File: src/rtl/id_rf_fwd_if.sv
// Bundle between ID decode and the register file / forwarding block.
// Debug write-trace signals exist only when RF_DBG_EN is defined.
interface id_rf_fwd_if #(
  parameter int XLEN = 32,
  parameter int NREG = 32,
  parameter int NRD  = 2
);
  localparam int AW = $clog2(NREG);
  localparam int CW = $clog2(NREG + 1);

  logic [NRD*AW-1:0]   rd_addr;
  logic [NRD-1:0]      rd_used;
  logic [NRD*XLEN-1:0] rd_data;
  logic                ex_we;
  logic [AW-1:0]       ex_wr;
  logic [XLEN-1:0]     ex_wd;
  logic                mem_we;
  logic [AW-1:0]       mem_wr;
  logic [XLEN-1:0]     mem_wd;
  logic                wb_we;
  logic [AW-1:0]       wb_wr;
  logic [XLEN-1:0]     wb_wd;
  logic                wb_long;
  logic                iss_valid;
  logic [AW-1:0]       iss_rd;
  logic                iss_long;
  logic                stall;
  logic [NREG-1:0]     busy;
  logic [CW-1:0]       pend_cnt;
`ifdef RF_DBG_EN
  logic                dbg_we;
  logic [AW-1:0]       dbg_wr;
  logic [XLEN-1:0]     dbg_wd;
  logic [31:0]         dbg_wcnt;

  modport master (
    output rd_addr, rd_used,
    output ex_we, ex_wr, ex_wd,
    output mem_we, mem_wr, mem_wd,
    output wb_we, wb_wr, wb_wd, wb_long,
    output iss_valid, iss_rd, iss_long,
    input  rd_data, stall, busy, pend_cnt,
    input  dbg_we, dbg_wr, dbg_wd, dbg_wcnt
  );
  modport slave (
    input  rd_addr, rd_used,
    input  ex_we, ex_wr, ex_wd,
    input  mem_we, mem_wr, mem_wd,
    input  wb_we, wb_wr, wb_wd, wb_long,
    input  iss_valid, iss_rd, iss_long,
    output rd_data, stall, busy, pend_cnt,
    output dbg_we, dbg_wr, dbg_wd, dbg_wcnt
  );
`else
  modport master (
    output rd_addr, rd_used,
    output ex_we, ex_wr, ex_wd,
    output mem_we, mem_wr, mem_wd,
    output wb_we, wb_wr, wb_wd, wb_long,
    output iss_valid, iss_rd, iss_long,
    input  rd_data, stall, busy, pend_cnt
  );
  modport slave (
    input  rd_addr, rd_used,
    input  ex_we, ex_wr, ex_wd,
    input  mem_we, mem_wr, mem_wd,
    input  wb_we, wb_wr, wb_wd, wb_long,
    input  iss_valid, iss_rd, iss_long,
    output rd_data, stall, busy, pend_cnt
  );
`endif
endinterface

File: src/rtl/id_rf_fwd.sv
// ID-stage register file with EX/MEM/WB forwarding and busy scoreboard.
// Optional write-trace outputs enabled by defining RF_DBG_EN.
module id_rf_fwd #(
  parameter int XLEN     = 32,
  parameter int NREG     = 32,
  parameter int NRD      = 2,
  parameter int ZERO_REG = 1
) (
  input logic        clk,
  input logic        rst_n,
  id_rf_fwd_if.slave bus
);
  localparam int AW = $clog2(NREG);
  localparam int CW = $clog2(NREG + 1);
  localparam bit ZR = (ZERO_REG != 0);

  logic [XLEN-1:0] rf_q [NREG];
  logic [XLEN-1:0] rf_d [NREG];
  logic [NREG-1:0] busy_q, busy_d;
  logic [CW-1:0]   cnt_q, cnt_d;
  logic [NREG-1:0] clr, set;
  logic [NRD*XLEN-1:0] rdata;
  logic            wr_ok, iss_ok, raw, waw, stall;

  assign wr_ok = bus.wb_we && !(ZR && bus.wb_wr == '0);

  always_comb begin
    clr = '0;
    for (int r = 0; r < NREG; r++)
      clr[r] = bus.wb_we && bus.wb_long && bus.wb_wr == AW'(r);
  end

  always_comb begin
    logic [AW-1:0] a;
    rdata = '0;
    raw   = 1'b0;
    a     = '0;
    for (int i = 0; i < NRD; i++) begin
      a = bus.rd_addr[i*AW +: AW];
      if (ZR && a == '0)
        rdata[i*XLEN +: XLEN] = '0;
      else if (bus.ex_we && bus.ex_wr == a)
        rdata[i*XLEN +: XLEN] = bus.ex_wd;
      else if (bus.mem_we && bus.mem_wr == a)
        rdata[i*XLEN +: XLEN] = bus.mem_wd;
      else if (bus.wb_we && bus.wb_wr == a)
        rdata[i*XLEN +: XLEN] = bus.wb_wd;
      else
        rdata[i*XLEN +: XLEN] = rf_q[a];
      if (bus.rd_used[i] && busy_q[a] && !clr[a] && !(ZR && a == '0))
        raw = 1'b1;
    end
  end

  // A retire in the same cycle frees the slot, so the new producer may issue.
  assign waw = bus.iss_valid && bus.iss_long &&
               busy_q[bus.iss_rd] && !clr[bus.iss_rd];
  assign stall  = raw || waw;
  assign iss_ok = bus.iss_valid && !stall && bus.iss_long;

  always_comb begin
    set = '0;
    for (int r = 0; r < NREG; r++)
      set[r] = iss_ok && bus.iss_rd == AW'(r) && !(ZR && r == 0);
    busy_d = (busy_q & ~clr) | set;
    cnt_d  = '0;
    for (int r = 0; r < NREG; r++)
      cnt_d = cnt_d + CW'(busy_d[r]);
  end

  always_comb begin
    for (int r = 0; r < NREG; r++)
      rf_d[r] = rf_q[r];
    if (wr_ok)
      rf_d[bus.wb_wr] = bus.wb_wd;
  end

  always_ff @(posedge clk or negedge rst_n) begin
    if (!rst_n) begin
      for (int r = 0; r < NREG; r++)
        rf_q[r] <= '0;
      busy_q <= '0;
      cnt_q  <= '0;
    end else begin
      for (int r = 0; r < NREG; r++)
        rf_q[r] <= rf_d[r];
      busy_q <= busy_d;
      cnt_q  <= cnt_d;
    end
  end

  assign bus.rd_data  = rdata;
  assign bus.stall    = stall;
  assign bus.busy     = busy_q;
  assign bus.pend_cnt = cnt_q;

`ifdef RF_DBG_EN
  logic            dbg_we_q, dbg_we_d;
  logic [AW-1:0]   dbg_wr_q, dbg_wr_d;
  logic [XLEN-1:0] dbg_wd_q, dbg_wd_d;
  logic [31:0]     dbg_wcnt_q, dbg_wcnt_d;

  always_comb begin
    dbg_we_d   = wr_ok;
    dbg_wr_d   = dbg_wr_q;
    dbg_wd_d   = dbg_wd_q;
    dbg_wcnt_d = dbg_wcnt_q;
    if (wr_ok) begin
      dbg_wr_d   = bus.wb_wr;
      dbg_wd_d   = bus.wb_wd;
      dbg_wcnt_d = dbg_wcnt_q + 32'd1;
    end
  end

  always_ff @(posedge clk or negedge rst_n) begin
    if (!rst_n) begin
      dbg_we_q   <= 1'b0;
      dbg_wr_q   <= '0;
      dbg_wd_q   <= '0;
      dbg_wcnt_q <= '0;
    end else begin
      dbg_we_q   <= dbg_we_d;
      dbg_wr_q   <= dbg_wr_d;
      dbg_wd_q   <= dbg_wd_d;
      dbg_wcnt_q <= dbg_wcnt_d;
    end
  end

  assign bus.dbg_we   = dbg_we_q;
  assign bus.dbg_wr   = dbg_wr_q;
  assign bus.dbg_wd   = dbg_wd_q;
  assign bus.dbg_wcnt = dbg_wcnt_q;
`endif
endmodule

File: src/flat_wrapper.sv
// flat-port wrapper written by rule: the top's interface ports become plain ports
module id_rf_fwd_flat 
#(
  parameter int XLEN     = 32,
  parameter int NREG     = 32,
  parameter int NRD      = 2,
  parameter int ZERO_REG = 1
)
  (clk, rst_n, bus_rd_addr, bus_rd_used, bus_ex_we, bus_ex_wr, bus_ex_wd, bus_mem_we, bus_mem_wr, bus_mem_wd, bus_wb_we, bus_wb_wr, bus_wb_wd, bus_wb_long, bus_iss_valid, bus_iss_rd, bus_iss_long, bus_rd_data, bus_stall, bus_busy, bus_pend_cnt);
  id_rf_fwd_if #(.XLEN(XLEN), .NREG(NREG), .NRD(NRD)) bus_i ();
  input logic clk;
  input logic rst_n;
  input wire logic [$bits(bus_i.rd_addr)-1:0] bus_rd_addr;
  input wire logic [$bits(bus_i.rd_used)-1:0] bus_rd_used;
  input wire logic [$bits(bus_i.ex_we)-1:0] bus_ex_we;
  input wire logic [$bits(bus_i.ex_wr)-1:0] bus_ex_wr;
  input wire logic [$bits(bus_i.ex_wd)-1:0] bus_ex_wd;
  input wire logic [$bits(bus_i.mem_we)-1:0] bus_mem_we;
  input wire logic [$bits(bus_i.mem_wr)-1:0] bus_mem_wr;
  input wire logic [$bits(bus_i.mem_wd)-1:0] bus_mem_wd;
  input wire logic [$bits(bus_i.wb_we)-1:0] bus_wb_we;
  input wire logic [$bits(bus_i.wb_wr)-1:0] bus_wb_wr;
  input wire logic [$bits(bus_i.wb_wd)-1:0] bus_wb_wd;
  input wire logic [$bits(bus_i.wb_long)-1:0] bus_wb_long;
  input wire logic [$bits(bus_i.iss_valid)-1:0] bus_iss_valid;
  input wire logic [$bits(bus_i.iss_rd)-1:0] bus_iss_rd;
  input wire logic [$bits(bus_i.iss_long)-1:0] bus_iss_long;
  output wire logic [$bits(bus_i.rd_data)-1:0] bus_rd_data;
  output wire logic [$bits(bus_i.stall)-1:0] bus_stall;
  output wire logic [$bits(bus_i.busy)-1:0] bus_busy;
  output wire logic [$bits(bus_i.pend_cnt)-1:0] bus_pend_cnt;
  assign bus_i.rd_addr = bus_rd_addr;
  assign bus_i.rd_used = bus_rd_used;
  assign bus_i.ex_we = bus_ex_we;
  assign bus_i.ex_wr = bus_ex_wr;
  assign bus_i.ex_wd = bus_ex_wd;
  assign bus_i.mem_we = bus_mem_we;
  assign bus_i.mem_wr = bus_mem_wr;
  assign bus_i.mem_wd = bus_mem_wd;
  assign bus_i.wb_we = bus_wb_we;
  assign bus_i.wb_wr = bus_wb_wr;
  assign bus_i.wb_wd = bus_wb_wd;
  assign bus_i.wb_long = bus_wb_long;
  assign bus_i.iss_valid = bus_iss_valid;
  assign bus_i.iss_rd = bus_iss_rd;
  assign bus_i.iss_long = bus_iss_long;
  assign bus_rd_data = bus_i.rd_data;
  assign bus_stall = bus_i.stall;
  assign bus_busy = bus_i.busy;
  assign bus_pend_cnt = bus_i.pend_cnt;
  id_rf_fwd #(.XLEN(XLEN), .NREG(NREG), .NRD(NRD), .ZERO_REG(ZERO_REG)) u_core (.clk(clk), .rst_n(rst_n), .bus(bus_i));
endmodule
File: config.mk
export PLATFORM = ihp-sg13g2
export DESIGN_NAME = id_rf_fwd_flat
export DESIGN_NICKNAME = d
export VERILOG_FILES = /design/src/rtl/id_rf_fwd_if.sv /design/src/rtl/id_rf_fwd.sv /design/src/flat_wrapper.sv
export SDC_FILE = /design/constraint.sdc
export NUM_CORES = 2
export LEC_CHECK = 0
export ABC_AREA = 0
export BUFFER_PORTS_ARGS = -buffer_cell sg13g2_buf_2
export CORE_MARGIN = 24
export CORE_UTILIZATION = 45
export DETAILED_ROUTE_END_ITERATION = 10
export PLACE_DENSITY = 0.61
export REMOVE_ABC_BUFFERS = 1
export SYNTH_ARGS = -nofsm -noshare
export SYNTH_HDL_FRONTEND = slang
export SYNTH_SLANG_ARGS = --single-unit
File: constraint.sdc
create_clock -name clk -period 3.8 [get_ports clk]
set_input_delay 0 -clock clk [delete_from_list [all_inputs] [get_ports clk]]
set_output_delay 0 -clock clk [all_outputs]
set_load 0.005 [all_outputs]
## Word level (Yosys, flattened, before mapping)

Cells that the tools add are included.

- Magnitude comparators: 7
- Multiplexer cells: 31
- Add/sub/neg operators: 31
- Reduce and logical (&&, ||, !) cells: 94
- Eq/ne operators: 68
- Bitwise operators: 6

Operators by type and width:

| cell | number |
|---|---|
| bitwise mux 1024 bit | 1 |
| 2-to-1 mux 32 bit | 13 |
| binary-select mux 32 bit (select 5 bit) | 2 |
| adder 6 x 1 -> 6 bit | 30 |
| demux 32 bit (select 5 bit) | 1 |
| == test 5 bit, second input constant | 32 |
| logical AND 1 bit | 83 |
| == test 5 x 4 -> 1 bit, second input constant | 16 |
| == test 5 x 3 -> 1 bit, second input constant | 8 |
| AND 32 bit | 1 |
| inverter 32 bit | 1 |
| OR 32 bit | 1 |
| binary-select mux 1 bit (select 5 bit) | 6 |
| == test 5 bit | 6 |
| == test 5 x 2 -> 1 bit, second input constant | 4 |
| >= comparator 6 bit, second input constant | 3 |
| less-than comparator 5 x 6 -> 1 bit, second input constant | 3 |
| inverter 5 -> 6 bit | 3 |
| zero test 5 bit | 3 |
| == test 5 x 1 -> 1 bit, second input constant | 2 |
| 2-to-1 mux 1 bit | 8 |
| zero test 1 bit | 7 |
| less-than comparator 6 x 1 -> 1 bit, second input constant | 1 |
| adder 1 x 1 -> 2 bit | 1 |
| logical OR 1 bit | 1 |

- Input port bits: 136
- Register bits: 1062
- Word-level logic and storage cells: 271
- Output and inout port bits: 103

## Longest topological paths before layout

- Depth after elaboration: 46
- Depth in mapped cells: 32
- Depth with buffers taken out: 21

## Least setup slack after synthesis

Ideal clock, no wire load.

- Path type: input port to flip-flop
- Start: input port bus_wb_we
- End: register u_core.cnt_q[4] (netlist: u_core.bus.pend_cnt[4])
- Stages on the path: 28
- Data required time: 3.678 ns
- Path buffers: 8
- Setup slack: 0.231 ns
- Library setup time: 0.122 ns
- Arrival time: 3.447 ns
- Cell sequence: buf_16 -> and2_2 -> buf_8 -> buf_16 -> nand4_1 -> and2_1 -> buf_4 -> mux2_1 -> a221oi_1 -> a221oi_1 -> buf_4 -> nor4_2 -> buf_4 -> a221oi_1 -> xnor2_1 -> xor2_1 -> xnor2_1 -> xor2_1 -> buf_8 -> xnor2_1 -> xnor2_1 -> xnor2_1 -> a21o_1 -> o21ai_1 -> buf_4 -> nand2_1 -> a221oi_1 -> mux2_1

- Cells in the longest elaborated chain, start to end: 46
- Elaborated cells between the ends (all ways): 118
- Those cells by class: add/sub: 31; mux: 8; bitwise: 3; reduce/logical: 76

RTL lines:

| element | line | text |
|---|---|---|
| start: declaration | flat_wrapper.sv:21 | `input wire logic [$bits(bus_i.wb_we)-1:0] bus_wb_we;` |
| logical AND 1 bit * | id_rf_fwd.sv:30 | `clr[r] = bus.wb_we && bus.wb_long && bus.wb_wr == AW'(r);` |
| logical AND 1 bit | id_rf_fwd.sv:30 |  |
| binary-select mux 1 bit (select 5 bit) | id_rf_fwd.sv:50 | `if (bus.rd_used[i] && busy_q[a] && !clr[a] && !(ZR && a == '0))` |
| 2-to-1 mux 1 bit (not written as such) | id_rf_fwd.sv:50 |  |
| zero test 1 bit | id_rf_fwd.sv:50 |  |
| logical AND 1 bit (2 in series) | id_rf_fwd.sv:50 |  |
| 2-to-1 mux 1 bit (2 in series) | id_rf_fwd.sv:50 |  |
| logical OR 1 bit | id_rf_fwd.sv:58 | `assign stall = raw \|\| waw;` |
| zero test 1 bit | id_rf_fwd.sv:59 | `assign iss_ok = bus.iss_valid && !stall && bus.iss_long;` |
| logical AND 1 bit (2 in series) | id_rf_fwd.sv:59 |  |
| logical AND 1 bit | id_rf_fwd.sv:64 | `set[r] = iss_ok && bus.iss_rd == AW'(r) && !(ZR && r == 0);` |
| OR 32 bit * | id_rf_fwd.sv:65 | `busy_d = (busy_q & ~clr) \| set;` |
| adder 1 x 1 -> 2 bit | id_rf_fwd.sv:68 | `cnt_d = cnt_d + CW'(busy_d[r]);` |
| adder 6 x 1 -> 6 bit (29 in series) | id_rf_fwd.sv:68 |  |
| adder 6 x 1 -> 6 bit * | id_rf_fwd.sv:68 |  |
| named net u_core.cnt_d[4] | id_rf_fwd.sv:20 | `logic [CW-1:0] cnt_q, cnt_d;` |
| end signal: assignment | id_rf_fwd.sv:88 | `cnt_q <= cnt_d;` |
| end: declaration | id_rf_fwd.sv:20 |  |

Mark *: on every way through the listed nets, which the timed path passes. The rest lies on a longest branch. The select of a mux whose other input is x is not followed.
A chain may end at the register's enable or synchronous reset.

## Worst setup path after layout

- Start: input port bus_wb_long
- End: register u_core.cnt_q[4] (netlist: u_core.bus.pend_cnt[4])

- Cells in the longest elaborated chain, start to end: 46
- Elaborated cells between the ends (all ways): 118
- Those cells by class: add/sub: 31; mux: 8; bitwise: 3; reduce/logical: 76

RTL lines:

| element | line | text |
|---|---|---|
| start: declaration | flat_wrapper.sv:24 | `input wire logic [$bits(bus_i.wb_long)-1:0] bus_wb_long;` |
| logical AND 1 bit * | id_rf_fwd.sv:30 |  |
| logical AND 1 bit | id_rf_fwd.sv:30 |  |
| binary-select mux 1 bit (select 5 bit) | id_rf_fwd.sv:50 |  |
| 2-to-1 mux 1 bit (not written as such) | id_rf_fwd.sv:50 |  |
| zero test 1 bit | id_rf_fwd.sv:50 |  |
| logical AND 1 bit (2 in series) | id_rf_fwd.sv:50 |  |
| 2-to-1 mux 1 bit (2 in series) | id_rf_fwd.sv:50 |  |
| logical OR 1 bit | id_rf_fwd.sv:58 |  |
| zero test 1 bit | id_rf_fwd.sv:59 |  |
| logical AND 1 bit (2 in series) | id_rf_fwd.sv:59 |  |
| logical AND 1 bit | id_rf_fwd.sv:64 |  |
| OR 32 bit * | id_rf_fwd.sv:65 |  |
| adder 1 x 1 -> 2 bit | id_rf_fwd.sv:68 |  |
| adder 6 x 1 -> 6 bit (29 in series) | id_rf_fwd.sv:68 |  |
| adder 6 x 1 -> 6 bit * | id_rf_fwd.sv:68 |  |
| named net u_core.cnt_d[4] | id_rf_fwd.sv:20 |  |

Marks and branches as above.

==> flow_summary.toml <==
[place]
dpl.hpwl_mm = 221.8
port_buffers = 238
gp_congestion = 0.5323
dpl.cell_count = 5505
place_area_um2 = 115600

[power]
power_per_cell_area_nw_per_um2 = 285.7
leakagePower_uw = 8.403
peakVddDrop_mv = 6.599

[floorplanning]
die-width_um = 544.7
rows = 130
start_util = 0.4553
nWellTaps = 0
die_area_um2 = 296700
core_area_um2 = 243900
ios = 239
die_h_um = 544.7

[timing]
max_freq_mhz = 266.8
worst_slew_pin_slew_ns = 1.287
setup_viol = 0
slew_viol_final = 0
rsz0062_at_grt = "yes"
timing.final.crit_share = 0.9862
hold_slack_ns = 0.1139
post-route-min-period_ns = 3.748
clock_skew_ns = 0.007762
drv_fanout = 1
max-slew-margin-rel = 0.4865
final_hold_viol_count = 0
setup_tns_ns = 0

[yosys]
yosys_most_used_dff = "dfrbpq_1"
syn-cell-area_um2 = 111000
avgSynthCellArea_um2 = 22.75
syn_inst = 4881
synth.yosys.warnings = 1
synth_top_cell_area_share = 0.4545
synth_area_leaders = "dfrbpq_1 45%, mux4_1 19%, mux2_1 19%"
ys_ff_latch = 1030
yosysTopAreaCell = "dfrbpq_1"
yosysMostFrequentCell = "mux2_1"
yosys-top-cells-count = "1137 x mux2_1, 1030 x dfrbpq_1, 544 x mux4_1"
synth_cell_types = 39
ys_seq_area_frac = 0.4545

[global_route]
grt_pass1_wl_mm = 409.9
overflow = 0
antenna_found_initial = 5
first_global_vias = 46267
grtUsageTotal = 0.1231
grt_max_degree = 17

[route]
drc = 0
avgRoutedWirePerCell_um = 50.77
dr.pass1.iters = 7
wirelength_mm = 291.5
drtAntennaViolNets = 0
num_vias = 44153
vias_per_cell = 7.689
drt_iter0_drc = 2522

[finish]
n_antenna_cell = 0
fin_nets = 5878
finish.utilization = 0.5108
instances_no_fill = 5742
n_fill_cell = 12713
drive_gt1_frac = 0.09439
syn_to_final_growth_pct = 12.20
final_cell_area_um2 = 124600

[cts]
cts_root_buf = "buf_16"
cts_tree = "built"
htree_levels = 5
cts_sinks = 1030
insertion_delay_ns = 0.42
clkTransAtPathRegs_ns = 0.03
cts_made_buffers = 178
cts_buffer_depth = 4

[critical_path]
r2r_slack_ns = 0.06
timing.rr.start = "u_core.bus.busy[3]"
critPathCaptureType = "flop"
worst_r2r_endpoint = "u_core.bus.pend_cnt[4]"
critPathMaxFanout = 7
crit_path_start_kind = "primary input"
path_class = "in -> reg"
r2r_cells = 24
cpPeakStageDelay_ns = 0.34
crit_slowest_cell = "dlygate4sd3_1"
worstPathArrival_ns = 4.05
cp_data_required_time_ns = 4.10

[hold_path]
hp-class = "in -> reg"
hold_depth = 5
worstHoldStart = "bus_wb_wr[1]"
whs_endpoint = "u_core.bus.busy[24]"

[job]
drv_cap = 0

[outcome]
violations = "fanout limit"
run_status = "finished, violations left"
-- flip-flops by register name (all words and copies together), names as in the netlist --
name	flops
u_core.rf_q	992
u_core.bus.pend_cnt	6
u_core.bus.busy	32
-- worst max-delay path by stage --
| stage | start | to | slack (ns) | cells after the start |
|---|---|---|---|---|
| floorplan | bus_wb_we | u_core.bus.pend_cnt[4] | -1.59 | 20 |
| global placement | bus_rd_addr[8] | u_core.bus.pend_cnt[4] | -0.18 | 25 |
| detailed placement | bus_rd_addr[4] | u_core.bus.pend_cnt[4] | -0.13 | 26 |
| CTS | u_core.bus.busy[15] | u_core.bus.pend_cnt[4] | 0.02 | 25 |
| global route | u_core.bus.busy[9] | u_core.bus.pend_cnt[4] | -0.15 | 25 |
| finish | bus_wb_long | u_core.bus.pend_cnt[4] | 0.05 | 29 |
-- timing repair --
| item | CTS | global route |
|---|---|---|
| pin swaps | 1 | 28 |
| setup buffers | 1 | 20 |
| setup endpoints to repair | 1 | 10 |
| endpoints found under the hold margin | 407 | 0 |
| hold buffers | 36 | 0 |
| gates resized for setup | 0 | 35 |
| gates cloned | 0 | 0 |
-- power breakdown --
group          switching [uW]  total [uW]  internal, uW
Clock                    3520       10400          6860
Combinational            2880        6630          3750
Sequential               1100       18600         17500
Total                    7500       35600         28100
-- layer usage --
metal | GRT usage | vias up | wire (um)
Metal1 | - | 21187 | -
Metal3 | 0.2175 | 1079 | 141900
Metal5 | 0.0001477 | - | 308
Metal4 | 0.001736 | 27 | 7790
Metal2 | 0.2778 | 21860 | 141500
-- worst max-delay path: cells and delay by family --
| family | cells | cell delay (ns) |
|---|---|---|
| AO/OA/AOI/OAI | 8 | 1.10 |
| XOR/XNOR | 1 | 0.15 |
| buffers and inverters | 9 | 1.33 |
| multiplexers | 1 | 0.15 |
| AND/OR/NAND/NOR | 10 | 1.32 |
-- final cells by class --
cell class / count / area [um^2] / share of cell area
multi-input combinational: 3145 / 54950 / 0.4411
sequential: 1030 / 50480 / 0.4052
timing repair buffer: 1309 / 10590 / 0.08497
clock buffer: 179 / 8119 / 0.06518
inverter: 78 / 431.8 / 0.003466
clock inverter: 1 / 7.258 / 0.00005826
-- through the flow --
| stage | setup slack, ns | total power (uW) |
|---|---|---|
| 2_1_floorplan | -1.591 | 22530 |
| 3_3_place_gp | -0.1834 | 24990 |
| 3_5_place_dp | -0.1272 | 25050 |
| 4_1_cts | 0.01928 | 35360 |
| 5_1_grt | -0.1479 | 36670 |
| 6_report | 0.05239 | 35600 |
-- cells in the final DEF (no fill, tap or decap), types with 47 or more instances in the layout --
master | synthesis | routed
a21oi_1 | 296 | 293
a221oi_1 | 47 | 47
a22oi_1 | 64 | 64
buf_1 | 535 | 951
buf_16 | 5 | 179
buf_2 | 43 | 305
dfrbpq_1 | 1030 | 1018
inv_1 | 75 | 74
mux2_1 | 1137 | 1136
mux4_1 | 544 | 544
nand2_1 | 94 | 94
nor2_1 | 429 | 428
nor3_1 | 64 | 62
o21ai_1 | 116 | 116
-- kinds of logic (layout without fill, tap and decap cells) --
group                     after synthesis  after routing  synth area share
muxes                                1681           1681            0.3725
DFF                                  1030           1030            0.4545
and+or+nand+nor                       842            842           0.06316
buffers and inverters                 706           1567           0.05135
AOI/OAI and AO/OA                     552            552           0.04940
xor gates and xnor gates               70             70          0.009151
Power figures use the tool's default switching activity.
